### src/rtl/axicb_pkg.sv
`default_nettype none
// ============================================================================
//  Module   : axicb_pkg
//  Purpose  : Shared types and helpers for the crossbar merge stage.
//             - merge_state_t : IDLE / HOLD / LOCKED arbitration states
//             - grant_width() : index width for an N-way selector (min 1)
//  Revision : 1.0 - initial release
// ============================================================================
package axicb_pkg;

  typedef enum logic [1:0] {
    ST_IDLE   = 2'd0,  // free to arbitrate
    ST_HOLD   = 2'd1,  // first beat offered but stalled; grant frozen
    ST_LOCKED = 2'd2   // inside a packet; grant held until last beat
  } merge_state_t;

  function automatic int grant_width(input int n);
    return (n > 1) ? $clog2(n) : 1;
  endfunction

endpackage
`default_nettype wire

### src/rtl/axicb_round_robin.sv
`default_nettype none
// ============================================================================
//  Module   : axicb_round_robin
//  Purpose  : Combinational masked priority encoder. Returns the first
//             asserted request at or above i_ptr, wrapping past NB_REQ-1.
//  Ports    : i_req     - request vector
//             i_ptr     - priority pointer (highest-priority index)
//             o_gnt_oh  - one-hot grant (all zero when no request)
//             o_gnt_idx - binary grant index (0 when no request)
//  Revision : 1.0 - initial release
// ============================================================================
module axicb_round_robin #(
  parameter int NB_REQ = 4,
  parameter int IDX_W  = 2
) (
  input  logic [NB_REQ-1:0] i_req,
  input  logic [IDX_W-1:0]  i_ptr,
  output logic [NB_REQ-1:0] o_gnt_oh,
  output logic [IDX_W-1:0]  o_gnt_idx
);

  // w_cand[i] is the requester index examined at priority rank i.
  logic [IDX_W-1:0] w_cand [NB_REQ];

  generate
    for (genvar gi = 0; gi < NB_REQ; gi++) begin : g_cand
      logic [IDX_W:0] w_sum;
      assign w_sum       = {1'b0, i_ptr} + (IDX_W+1)'(gi);
      assign w_cand[gi]  = (w_sum >= (IDX_W+1)'(NB_REQ))
                         ? IDX_W'(w_sum - (IDX_W+1)'(NB_REQ))
                         : w_sum[IDX_W-1:0];
    end
  endgenerate

  always_comb begin
    o_gnt_idx = '0;
    // Walk from lowest priority to highest so the highest-priority hit wins.
    for (int i = NB_REQ - 1; i >= 0; i--) begin
      if (i_req[w_cand[i]]) o_gnt_idx = w_cand[i];
    end
    o_gnt_oh = '0;
    if (|i_req) o_gnt_oh[o_gnt_idx] = 1'b1;
  end

endmodule
`default_nettype wire

### src/rtl/axicb_rr_merge.sv
`default_nettype none
// ============================================================================
//  Module   : axicb_rr_merge
//  Purpose  : N-to-1 round-robin merge in front of the crossbar pipeline
//             stage. Grant is locked from first beat to last beat so bursts
//             never interleave. Output path is combinational.
//  Ports    : aclk, areset (async), srst (sync) - clock and resets
//             i_valid/i_ready/i_data/i_last     - NB_INPUT requesters
//             o_valid/o_ready/o_data/o_last     - merged stream
//             o_grant                           - selected requester index
//  Revision : 1.0 - initial release
// ============================================================================
module axicb_rr_merge
  import axicb_pkg::*;
#(
  parameter int NB_INPUT   = 4,
  parameter int DATA_BUS_W = 8,
  parameter int USE_LAST   = 1,
  localparam int GW        = grant_width(NB_INPUT)
) (
  input  logic                           aclk,
  input  logic                           areset,
  input  logic                           srst,
  input  logic [NB_INPUT-1:0]            i_valid,
  output logic [NB_INPUT-1:0]            i_ready,
  input  logic [NB_INPUT*DATA_BUS_W-1:0] i_data,
  input  logic [NB_INPUT-1:0]            i_last,
  output logic                           o_valid,
  input  logic                           o_ready,
  output logic [DATA_BUS_W-1:0]          o_data,
  output logic                           o_last,
  output logic [GW-1:0]                  o_grant
);

  merge_state_t        r_state;
  logic [GW-1:0]       r_ptr;
  logic [GW-1:0]       r_gnt;

  logic [NB_INPUT-1:0] w_rr_oh;
  logic [GW-1:0]       w_rr_idx;
  logic [NB_INPUT-1:0] w_sel_oh;
  logic [GW-1:0]       w_sel;
  logic [GW-1:0]       w_ptr_nxt;
  logic                w_idle;
  logic                w_any;
  logic                w_quiet;
  logic                w_valid;
  logic                w_last;
  logic                w_accept;

  axicb_round_robin #(
    .NB_REQ (NB_INPUT),
    .IDX_W  (GW)
  ) u_rr (
    .i_req     (i_valid),
    .i_ptr     (r_ptr),
    .o_gnt_oh  (w_rr_oh),
    .o_gnt_idx (w_rr_idx)
  );

  assign w_idle  = (r_state == ST_IDLE);
  assign w_any   = |i_valid;
  assign w_sel   = w_idle ? w_rr_idx : r_gnt;
  // Outputs read as zero while in reset or idle with nothing to send.
  assign w_quiet = areset | (w_idle & ~w_any);

  always_comb begin
    w_sel_oh = '0;
    if (w_idle) w_sel_oh = w_rr_oh;
    else        w_sel_oh[r_gnt] = 1'b1;
  end

  assign w_valid  = ~areset & (w_idle ? w_any : i_valid[r_gnt]);
  assign w_last   = (USE_LAST != 0) ? i_last[w_sel] : 1'b1;
  assign w_accept = w_valid & o_ready;

  assign o_valid  = w_valid;
  assign i_ready  = w_sel_oh & {NB_INPUT{w_accept}};
  assign o_data   = w_quiet ? '0   : i_data[w_sel*DATA_BUS_W +: DATA_BUS_W];
  assign o_last   = w_quiet ? 1'b0 : w_last;
  assign o_grant  = w_sel;

  assign w_ptr_nxt = (w_sel == GW'(NB_INPUT - 1)) ? '0 : w_sel + 1'b1;

  always_ff @(posedge aclk or posedge areset) begin
    if (areset) begin
      r_state <= ST_IDLE;
      r_ptr   <= '0;
      r_gnt   <= '0;
    end else if (srst) begin
      r_state <= ST_IDLE;
      r_ptr   <= '0;
      r_gnt   <= '0;
    end else begin
      if (w_accept) begin
        if (w_last) begin
          // Packet complete: release and rotate priority past the winner.
          r_state <= ST_IDLE;
          r_ptr   <= w_ptr_nxt;
        end else begin
          r_state <= ST_LOCKED;
          r_gnt   <= w_sel;
        end
      end else if (w_idle && w_any) begin
        // Stalled first beat: freeze the choice so it cannot be preempted.
        r_state <= ST_HOLD;
        r_gnt   <= w_sel;
      end
    end
  end

endmodule
`default_nettype wire

### config.mk
export PLATFORM = asap7
export DESIGN_NAME = axicb_rr_merge
export DESIGN_NICKNAME = d
export VERILOG_FILES = /design/src/rtl/axicb_pkg.sv /design/src/rtl/axicb_round_robin.sv /design/src/rtl/axicb_rr_merge.sv
export SDC_FILE = /design/constraint.sdc
export NUM_CORES = 1
export LEC_CHECK = 0
export BUFFER_PORTS_ARGS = -buffer_cell BUFx3_ASAP7_75t_R
export CORE_MARGIN = 2
export CORE_UTILIZATION = 48
export CORNER = BC
export CTS_CLUSTER_DIAMETER = 10
export CTS_CLUSTER_SIZE = 10
export DETAILED_ROUTE_END_ITERATION = 12
export PLACE_DENSITY = 0.82
export SETUP_SLACK_MARGIN = 15.0
export SYNTH_ARGS = -nofsm -noshare
export SYNTH_HDL_FRONTEND = slang
export SYNTH_SLANG_ARGS = --single-unit
### constraint.sdc
# times in ps, capacitances in fF
create_clock -name aclk -period 250 [get_ports aclk]
set_input_delay 37.5 -clock aclk [delete_from_list [all_inputs] [get_ports aclk]]
set_output_delay 37.5 -clock aclk [all_outputs]
set_load 2 [all_outputs]
Word-level counts from Yosys, hierarchy flattened --
Index checks and enable logic that the tools add are counted.
Cells by class: shift operators 1, div/mod/pow operators 0, magnitude comparators 13, reduce and logical (&&, ||, !) cells 10, eq/ne operators 2, muxes and demuxes 42, bitwise logic cells 7, $mul 0, add/sub/neg operators 8
Operators with widths (count):
- 2-bit two-way mux | 21
- 32-bit by 6-bit variable part select with 8-bit output | 1
- 2-bit by 3-bit less-than comparator with 1-bit output (second input constant) | 7
- 1-bit binary-select mux with 2-bit select | 6
- 1-bit two-way mux | 10
- 3-bit >= comparator (second input constant) | 3
- 4-bit two-way mux | 2
- 8-bit two-way mux | 1
- 2-bit by 1-bit subtractor with 2-bit output (second input constant) | 4
- 2-bit by 2-bit adder with 3-bit output (second input constant) | 2
- 4-bit AND | 1
- 1-bit demux with 2-bit select | 2
- 2-bit by 1-bit >= comparator with 1-bit output (second input constant) | 2
- 2-bit AND reduction | 2
- 2-bit nonzero test | 2
- 4-bit OR reduction | 1
- 2-bit by 1-bit adder with 3-bit output (second input constant) | 1
- 1-bit AND | 3
- 2-bit by 3-bit >= comparator with 1-bit output (second input constant) | 1
- 1-bit logical AND | 3
- 3-bit != test (second input constant) | 1
- 3-bit nonzero test | 1
- 2-bit by 1-bit adder with 2-bit output (second input constant) | 1
- 2-bit equality test (second input constant) | 1
- 3 further kinds | 4
Storage, ports and cells: bits in writable memories 0, bits of input ports 44, logic and storage cells 86, latch bits 0, output and inout port bits 16, register bits after elaboration 6, ROM bits 0, memories kept 0

Longest topological paths before layout --
Gate-level depths: netlist of the first run.
depth after elaboration 16, gate-level depth with buffers 8, depth with buffers taken out 6

By module --
Synthesis of the first run repeated with hierarchy kept, for this count alone.
Unflattened totals: cell total of the unflattened synthesis 164, area, all modules 18.240 µm²
By module, submodules not included:
- axicb_rr_merge | sequential area each 2.274 µm², cells each 134, area an instance 15.469 µm², instances 1
- axicb_round_robin | sequential area each 0.000 µm², cells each 30, area an instance 2.770 µm², instances 1

Worst setup path before layout of the first run --
Ideal clock, no wire load.
kind register to output, from reg r_state[0], to out o_data[0], data arrival time 196.8 ps, setup slack 15.7 ps, stages on the path, launching flop included 8, path through DFFASRHQNx1 -> AND3x4 -> AOI22x1 -> OAI21x1 -> BUFx6f -> AND2x2 -> AO221x1 -> OA211x2
Between the ends: cells in the longest elaborated chain, start to end 4
Ends and longest elaborated chain:
- start, declared | RTL line axicb_rr_merge.sv:35 | merge_state_t r_state;
- start signal, assigned | RTL line axicb_rr_merge.sv:87 | r_state <= ST_IDLE;
- start signal, assigned | RTL line axicb_rr_merge.sv:91 | r_state <= ST_IDLE;
- start signal, assigned | RTL line axicb_rr_merge.sv:98 | r_state <= ST_IDLE;
- 2-bit logical NOT (*) | RTL line axicb_rr_merge.sv:61 | assign w_idle = (r_state == ST_IDLE);
- 2-bit two-way mux or 1-bit AND (tied branches) | RTL line axicb_rr_merge.sv:63, axicb_rr_merge.sv:65
- 32-bit by 6-bit variable part select with 8-bit output or 1-bit bitwise OR (tied branches) | RTL line axicb_rr_merge.sv:79, axicb_rr_merge.sv:65
- 8-bit two-way mux (*) | RTL line axicb_rr_merge.sv:79 | assign o_data = w_quiet ? '0 : i_data[w_sel*DATA_BUS_W +: DATA_BUS_W];
- end, declared | RTL line axicb_rr_merge.sv:30 | output logic [DATA_BUS_W-1:0] o_data,
Every way passes the cells marked *; elsewhere a longest branch is shown, timed or not.

Worst setup path in the final report of the first run --
from reg r_ptr[1], to out o_data[1]
Between the ends: cells in the longest elaborated chain, start to end 12
Ends and longest elaborated chain:
- start, declared | RTL line axicb_rr_merge.sv:36 | logic [GW-1:0] r_ptr;
- start signal, assigned | RTL line axicb_rr_merge.sv:99 | r_ptr <= w_ptr_nxt;
- 2-bit by 2-bit adder with 3-bit output | RTL line axicb_round_robin.sv:28 | assign w_sum = {1'b0, i_ptr} + (IDX_W+1)'(gi);
- 3-bit >= comparator or 2-bit by 1-bit subtractor with 2-bit output (tied branches) | RTL line axicb_round_robin.sv:29, axicb_round_robin.sv:30
- 2-bit two-way mux | RTL line axicb_round_robin.sv:30 | ? IDX_W'(w_sum - (IDX_W+1)'(NB_REQ))
- 1-bit binary-select mux with 2-bit select | RTL line axicb_round_robin.sv:39 | if (i_req[w_cand[i]]) o_gnt_idx = w_cand[i];
- 1-bit two-way mux (not written as such) | RTL line axicb_round_robin.sv:39
- 2-bit two-way mux (3 in a row) | RTL line axicb_round_robin.sv:39
- 2-bit two-way mux (*) | RTL line axicb_round_robin.sv:39
- 2-bit two-way mux (*) | RTL line axicb_rr_merge.sv:63 | assign w_sel = w_idle ? w_rr_idx : r_gnt;
- 32-bit by 6-bit variable part select with 8-bit output (*) | RTL line axicb_rr_merge.sv:79
- 8-bit two-way mux (*) | RTL line axicb_rr_merge.sv:79
Every way passes the cells marked *; elsewhere a longest branch is shown, timed or not. The select of a mux whose other input is x is not followed.

==> results of run 1 <==
## layout make-up
cell class	instances	area, sq um
Tie cell	6	0.262
Timing Repair Buffer	101	10.2
Sequential cell	6	2.27
Clock buffer	3	0.219
Fill cell	120	3.51
Tap cell	40	1.17
Multi-Input combinational cell	108	12.6
Inverter	12	0.627
## power breakdown
| group | switching [uW] | internal (uW) |
|---|---|---|
| Clock | 13.2 | 15.9 |
| Combinational | 175 | 251 |
| Sequential | 11.4 | 35.2 |
## through the flow
stage / cells / power, uW / instance area (sq um) / hold slack, ps / util
CTS: 267 / 440 / 25.6 / 19.8 / 0.830
detailed placement: 252 / 371 / 23.8 / 48.5 / 0.768
finish: 276 / 502 / 27.4 / 20.1 / 0.886
global placement: 252 / 366 / 23.8 / 48.3 / 0.768
floorplan: 143 / 274 / 16.5 / 33.5 / -
global route: 276 / 514 / 27.4 / 19.1 / 0.886
## cell families after synthesis
kind of cell           count (synthesis)
AO/OA/AOI/OAI                         59
XOR/XNOR                               1
buffers and inverters                 23
flip-flops                             6
other                                  1
AND/OR/NAND/NOR                       48
## what timing repair did
action | CTS | global route
gates resized for setup | 16 | 22
gates cloned | 1 | 2
pin swaps | 15 | 8
endpoints found under the setup margin | 16 | 21
endpoints found under the hold margin | 0 | 0
setup buffers | 11 | 7
## worst max-delay path, cell delays in order (launching register included)
cell	delay, ps
DFFASRHQNx1	48
BUFx3	19
AND3x4	16
AOI22x1	14
OAI21x1	22
BUFx2	27
AND2x2	18
AO21x1	16
OA211x2	22
BUFx3	15
## flip-flops by register name, indices dropped and copies added, names as in the netlist
signal   count
r_ptr        2
r_state      2
r_gnt        2
## how the worst min path moves through the flow
stage | endpoint | slack [ps] | start | depth (start not counted)
3_3_place_gp | r_gnt[0]$_DFFE_PP0P_ | 48 | srst | 2
4_1_cts | r_gnt[1]$_DFFE_PP0P_ | 20 | srst | 2
6_report | r_gnt[1]$_DFFE_PP0P_ | 20 | srst | 2
2_1_floorplan | r_gnt[0]$_DFFE_PP0P_ | 34 | srst | 1
5_1_grt | r_gnt[1]$_DFFE_PP0P_ | 19 | srst | 2
3_5_place_dp | r_gnt[0]$_DFFE_PP0P_ | 48 | srst | 2
## synth_stat cells, drive strengths merged
master,count
AND2,28
OA211,16
AO21,15
AO221,13
INV,12
BUF,11
NAND2,8
DFFASRHQN,6
NOR2,5
AND4,3
AOI221,3
AND3,2
AOI21,2
AOI22,2
OA21,2
OAI21,2
AO211,1
AO222,1
AO31,1
AO33,1
NAND3,1
OR4,1
TIEHI,1
XNOR2,1
## layer usage
| layer | GRT usage | routed length [um] | vias to the layer above | part of all wire |
|---|---|---|---|---|
| M1 | - | - | 705 | - |
| M2 | 0.134 | 202 | 1021 | 0.30 |
| M3 | 0.144 | 345 | 202 | 0.51 |
| M4 | 0.0169 | 75 | 51 | 0.11 |
| M5 | 0.0336 | 48 | 0 | 0.071 |
| M6 | 0 | 0 | 0 | 0 |
| M7 | 0 | 0 | - | 0 |
==> metrics.md, run 1 <==
| Metric | Value |
|---|---|
| Outcome | `finished with violations` |
| Failing checks | `negative setup slack` |
| Final Slew Violations | `0` |
| H-tree lvl count | `1` |
| Sink Count | `6` |
| Post-route ant nets | `0` |
| Avg WL per Cell | `2.43 um` |
| Die height | `9.82 um` |
| FF-to-FF Start | `r_ptr[1]$_DFFE_PP0P_` |
| Clock skew | `1.21 ps` |
| Post-detail-place hpwl | `448 um` |
| P per Cell Area | `18300 nW/um^2` |
| Pre-Repair DR Iteration Count | `4` |
| Syn avg cell area | `0.118 sq um` |
| Top-area cell type share of the netlist area | `0.151` |
| Cells after Synth | `138` |
| Final hold viol count | `0` |
| Tmin final | `282 ps` |
| NumNets Final | `282` |
| Starting Density | `0.526` |
| Cts-stage hold buffer count | `0` |
| Number of global-route vias before repair | `1738` |
| Worst Tran Pin Value | `59.2 ps` |
| Final setup TNS | `-363 ps` |
| Leak Pwr | `0.0190 uW` |
| DRC errors left | `0` |
| Die X | `9.82 um` |
| Post-route setup slack | `-32.3 ps` |
| Flops & latches, synth | `6` |
| Peak fanout along the critical path | `8` |
| Crit path DAT | `245 ps` |
| Root buf cell | `BUFx2` |
| Syn. warnings | `1` |
| Die Area | `96.5 sq um` |
| I/O Pins | `60` |
| R2r setup slk | `-3 ps` |
| Row Count | `20` |
| DRT iter0 DRCs | `65` |
| ANT cells | `0` |
| Sequential cell area fraction in the yosys report | `0.140` |
| Via-to-Cell Ratio | `7.17` |
| Netlist Area Pre-Place | `16.3 sq um` |
| CP Capture Point | `o_data[1]` |
| Largest net degree at the start of global routing | `19` |
| DRT Wirelength | `672 um` |
| TritonCTS Buffers | `3` |
| RSZ-0062 raised after global routing | `true` |
| CP Launch Point | `r_ptr[1]$_DFFE_PP0P_` |
| CP endpoint kind | `output pin` |
| Final Setup Violations | `15` |
| Pre-CTS setup slack | `-2.45 ps` |
| Cell variety after synth | `32` |
| Crit path kind | `flip-flop to output pin` |
| Leading area contributor after synthesis | `AND2x2` |
| Global-route wire length before repair | `868 um` |
| Post-synthesis compound-gate area fraction | `0.458` |
| Layout area overhead | `68.4%` |
| VDD IR max | `11100 uV` |
| Final weighted congestion in routability-driven placement | `0.489` |
| Max Clk Rate | `3540 MHz` |
| Xor/xnor cell area share of the yosys netlist | `0.0108` |
| Grt ovf | `0` |
| Largest family of logic cells by synthesized area | `compound AO/OA/AOI/OAI gates` |
| Fin crit share | `1.13` |
| Gr usage total | `0.0681` |
| Adder-Cell Fraction of Synth Area | `0` |
| R2R depth | `12` |
| Clk slew on worst S/H paths | `10 ps` |
| Top cells by area, synth | `AND2x2 (15%), DFFASRHQNx1 (14%), OA211x2 (11%)` |
| Max Cap Viol | `0` |
| Most common cell after layout, fill and taps aside | `BUFx3` |
| Core area | `30.9 sq um` |
| Slew HR | `0.815` |
| CTS tree | `built` |
| Hold Path Class | `input port to flip-flop` |
| Input/output buffers | `59` |
| R2R Path End | `r_gnt[1]$_DFFE_PP0P_` |
| Share of cells above drive strength 1 | `0.703` |
| Simple-gate share of the synthesized area | `0.280` |
| Via count | `1979` |
| Worst skew pair latency | `27 ps` |
| Setup crit start kind | `flip-flop` |
| CP required | `213 ps` |
| Most frequent cells in the layout | `BUFx3 (76), AND2x2 (24), BUFx6f (24)` |
| Longest Clk Path Bufs | `2` |
No activity file was read; power rests on OpenSTA's default activity.
==> run 2: changes to the inputs <==
Settings changed: CORE_UTILIZATION 48 to 50, PLACE_DENSITY 0.82 to 0.83, SYNTH_HIERARCHICAL set to 1, SYNTH_MINIMUM_KEEP_SIZE set to 0.
==> run 2 against run 1 <==
Effect of this change:
- the flow still finishes with violations (negative setup slack)
- non-clock buffer count grew 6
- die area is 4.5% higher
- highest routed layer unchanged
- total power decreased by 8.7%
==> metrics.md, run 2 <==
| Metric | Value |
|---|---|
| H-tree lvl count | `1 (unchanged)` |
| Most used cell, CP | `OA211x2 (was BUFx3)` |
| Gr usage total | `0.0729 (was 0.0681)` |
| Setup crit start kind | `flip-flop (unchanged)` |
| M2 WL | `185 um (was 202 um)` |
| Core area | `33.7 sq um (was 30.9 sq um)` |
| ANT cells | `0 (unchanged)` |
| R2R Path End | `r_gnt[0]$_DFFE_PP0P_ (was r_gnt[1]$_DFFE_PP0P_)` |
| NumNets Final | `315 (was 282)` |
| Top_reg_cell synth | `DFFASRHQNx1 (unchanged)` |
| Sequential cell area fraction in the yosys report | `0.125 (was 0.140)` |
| Input/output buffers | `59 (unchanged)` |
| Slew HR | `0.853 (was 0.815)` |
| Post-detail-place hpwl | `496 um (was 448 um)` |
| Max Clk Rate | `3270 MHz (was 3540 MHz)` |
| Top-area cell type share of the netlist area | `0.125 (was 0.151)` |
| Tmin final | `306 ps (was 282 ps)` |
| Syn. warnings | `33 (was 1)` |
| Flops & latches, synth | `6 (unchanged)` |
| TritonCTS Buffers | `3 (unchanged)` |
| Worst Tran Pin Value | `46.9 ps (was 59.2 ps)` |
| M4 wire length | `68 um (was 75 um)` |
| Layout area overhead | `61.5% (was 68.4%)` |
| RSZ-0062 raised after global routing | `true (unchanged)` |
| Die X | `10.0 um (was 9.82 um)` |
| Post-route ant nets | `0 (unchanged)` |
| P per Cell Area | `15500 nW/um^2 (was 18300 nW/um^2)` |
| M3 wire len | `334 um (was 345 um)` |
| Peak fanout along the critical path | `5 (was 8)` |
| DRC errors left | `0 (unchanged)` |
| Final Slew Violations | `0 (unchanged)` |
| Die Area | `101 sq um (was 96.5 sq um)` |
| Crit path kind | `flip-flop to output pin (unchanged)` |
| Crit-path slowest cell | `DFFASRHQNx1 (unchanged)` |
| Final setup TNS | `-664 ps (was -363 ps)` |
| Most common cell after layout, fill and taps aside | `BUFx3 (unchanged)` |
| Outcome | `finished with violations (unchanged)` |
| Cells after Synth | `164 (was 138)` |
| Number of global-route vias before repair | `1862 (was 1738)` |
| Largest net degree at the start of global routing | `19 (unchanged)` |
| Grt ovf | `0 (unchanged)` |
| Hold depth | `2 (unchanged)` |
| Leading area contributor after synthesis | `AND3x1 (was AND2x2)` |
| Longest Clk Path Bufs | `2 (unchanged)` |
| Top Metal Used | `M5 (unchanged)` |
| Multi-input gate area in the final layout | `13.8 sq um (was 12.6 sq um)` |
| Starting Density | `0.542 (was 0.526)` |
| Async SR Flop Fraction | `1.00 (unchanged)` |
| Avg WL per Cell | `2.11 um (was 2.43 um)` |
| Global-route wire length before repair | `941 um (was 868 um)` |
| Min-delay src | `srst (unchanged)` |
| Fin crit share | `1.22 (was 1.13)` |
| R2R depth | `15 (was 12)` |
| DRT iter0 DRCs | `35 (was 65)` |
| Clock skew | `2.03 ps (was 1.21 ps)` |
| Commonest cells post-synth | `AND3x1 (26), AO21x1 (21), AND2x2 (16) (was AND2x2 (28), OA211x2 (16), AO21x1 (15))` |
| FF-to-FF Start | `r_ptr[0]$_DFFE_PP0P_ (was r_ptr[1]$_DFFE_PP0P_)` |
| Leak Pwr | `0.0221 uW (was 0.0190 uW)` |
| Clk slew on worst S/H paths | `11 ps (was 10 ps)` |
| Placed inst area | `26.4 sq um (was 23.8 sq um)` |
| Post-route setup slack | `-55.6 ps (was -32.3 ps)` |
| CTS tree | `built (unchanged)` |
| Netlist Area Pre-Place | `18.2 sq um (was 16.3 sq um)` |
| Final weighted congestion in routability-driven placement | `0.508 (was 0.489)` |
| Final Cell Area | `29.5 sq um (was 27.4 sq um)` |
| Sink Count | `6 (unchanged)` |
| Max Cap Viol | `0 (unchanged)` |
| Failing checks | `negative setup slack (unchanged)` |
| VDD IR max | `4420 uV (was 11100 uV)` |
| Top cells by area, synth | `AND3x1 (12%), DFFASRHQNx1 (12%), AO21x1 (10%) (was AND2x2 (15%), DFFASRHQNx1 (14%), OA211x2 (11%))` |
| CP required | `213 ps (about the same)` |
| Via-to-Cell Ratio | `6.95 (was 7.17)` |
| Crit path DAT | `268 ps (was 245 ps)` |
| Final hold viol count | `0 (unchanged)` |
| Pre-Repair DR Iteration Count | `3 (was 4)` |
| Hold Path Class | `input port to flip-flop (unchanged)` |
| Crit path cell chain | `INVx2, INVx4, AO21x1, OA211x2, AOI21x1, NAND3x2, AND2x4, INVx6, AND2x2, OR3x1, OA211x2, BUFx3 (was BUFx3, AND3x4, AOI22x1, OAI21x1, BUFx2, AND2x2, AO21x1, OA211x2, BUFx3)` |
| CP Launch Point | `r_ptr[1]$_DFFE_PP0P_ (unchanged)` |
| DRT Wirelength | `657 um (was 672 um)` |
| Final Setup Violations | `20 (was 15)` |
| Via count | `2162 (was 1979)` |
| Top Registers | `r_gnt: 2 flops, r_ptr: 2 flops, r_state: 2 flops (unchanged)` |
| Root buf cell | `BUFx2 (unchanged)` |
| Share of cells above drive strength 1 | `0.617 (was 0.703)` |
| Crit-path max cell delay | `48 ps (about the same)` |
| I/O Pins | `60 (unchanged)` |
| Worst skew pair latency | `27 ps (about the same)` |
| Syn avg cell area | `0.111 sq um (was 0.118 sq um)` |
| Fillers | `150 (was 120)` |
| Most frequent cells in the layout | `BUFx3 (84), AND3x1 (26), AO21x1 (21), BUFx6f (21), AND2x2 (15) (was BUFx3 (76), AND2x2 (24), BUFx6f (24))` |
| Min-Delay Endpoint | `r_state[1]$_DFFE_PP0P_ (was r_gnt[1]$_DFFE_PP0P_)` |
| Cell variety after synth | `36 (was 32)` |
| Die height | `10.0 um (was 9.82 um)` |
| Register area | `2.27 sq um (unchanged)` |
| CP endpoint kind | `output pin (unchanged)` |
| R2r setup slk | `-27 ps (was -3 ps)` |
| Row Count | `21 (was 20)` |
| Most common cell in the netlist | `AND3x1 (was AND2x2)` |
run 2: cell types whose count changed after synthesis, sizes merged, moves of 3 or more:
cell    before  now
AO221       13    1
OR3          0   13
AOI21        2    5
AOI211       0    3
AND2        28   17
OA211       16   12
AO21        15   21
AND3         2   26
INV         12   15
NOR2         5    2
OA21         2    7
run 2: metrics by stage:
stage / setup slack, ps / hold WS, ps / utilization / instances / total power [uW]
CTS: -48.2 / 18.4 / 0.825 / 301 / 418
global route: -61.4 / 18.3 / 0.875 / 311 / 470
floorplan: -14.5 / 34.9 / - / 169 / 270
detailed placement: -21.4 / 49.2 / 0.783 / 290 / 360
finish: -55.6 / 19.6 / 0.875 / 311 / 458
global placement: -19.5 / 48.6 / 0.783 / 290 / 355
run 2: layer usage:
layer	vias up	track usage
M1	797	-
M2	1101	0.133
M3	206	0.154
M4	58	0.0235
M5	0	0.0450
M6	0	0
M7	-	0
run 2: logic make-up after synthesis:
family,share of synthesized area
AOI/OAI and AO/OA,0.353
xor gates and xnor gates,0.00959
buffers and inverters,0.133
DFF,0.125
other,0.00240
and+or+nand+nor,0.376
run 2: layout make-up:
class                   instances  area share
inverters                      15      0.0297
repair buffers                107       0.360
flip-flops and latches          6      0.0772
well taps                      42      0.0416
tie cells                       6     0.00891
clock buffers                   3     0.00742
repair inverters                2     0.00594
multi-input cells             130       0.470
run 2: worst max-delay path by stage:
stage | to | slack, ps
2_1_floorplan | o_data[4] | -15
3_3_place_gp | o_data[4] | -19
3_5_place_dp | o_data[4] | -21
4_1_cts | o_data[6] | -48
5_1_grt | o_data[0] | -61
6_report | o_data[1] | -56
run 2: power breakdown:
part | switching [uW] | total [uW] | leakage (uW) | internal, uW
registers | 5.77 | 39.2 | 0.000636 | 33.5
clock network | 14.4 | 30.4 | 0.000130 | 16.0
logic | 168 | 388 | 0.0213 | 220
total | 188 | 458 | 0.0221 | 270
run 2: timing repair:
action / CTS / global route
resized for setup: 14 / 15
hold endpoints to repair: 0 / 0
cloned: 4 / 1
setup buffers: 4 / 9
hold buffers: 0 / 0
setup endpoints to repair: 18 / 20
pin swaps: 16 / 18
run 2: critical path, delay by kind of cell (launching register included):
kind / cells / cell delay [ps]
AND/OR/NAND/NOR: 4 / 78
AO/OA/AOI/OAI: 4 / 69
buffers and inverters: 4 / 42
flip-flops: 1 / 48
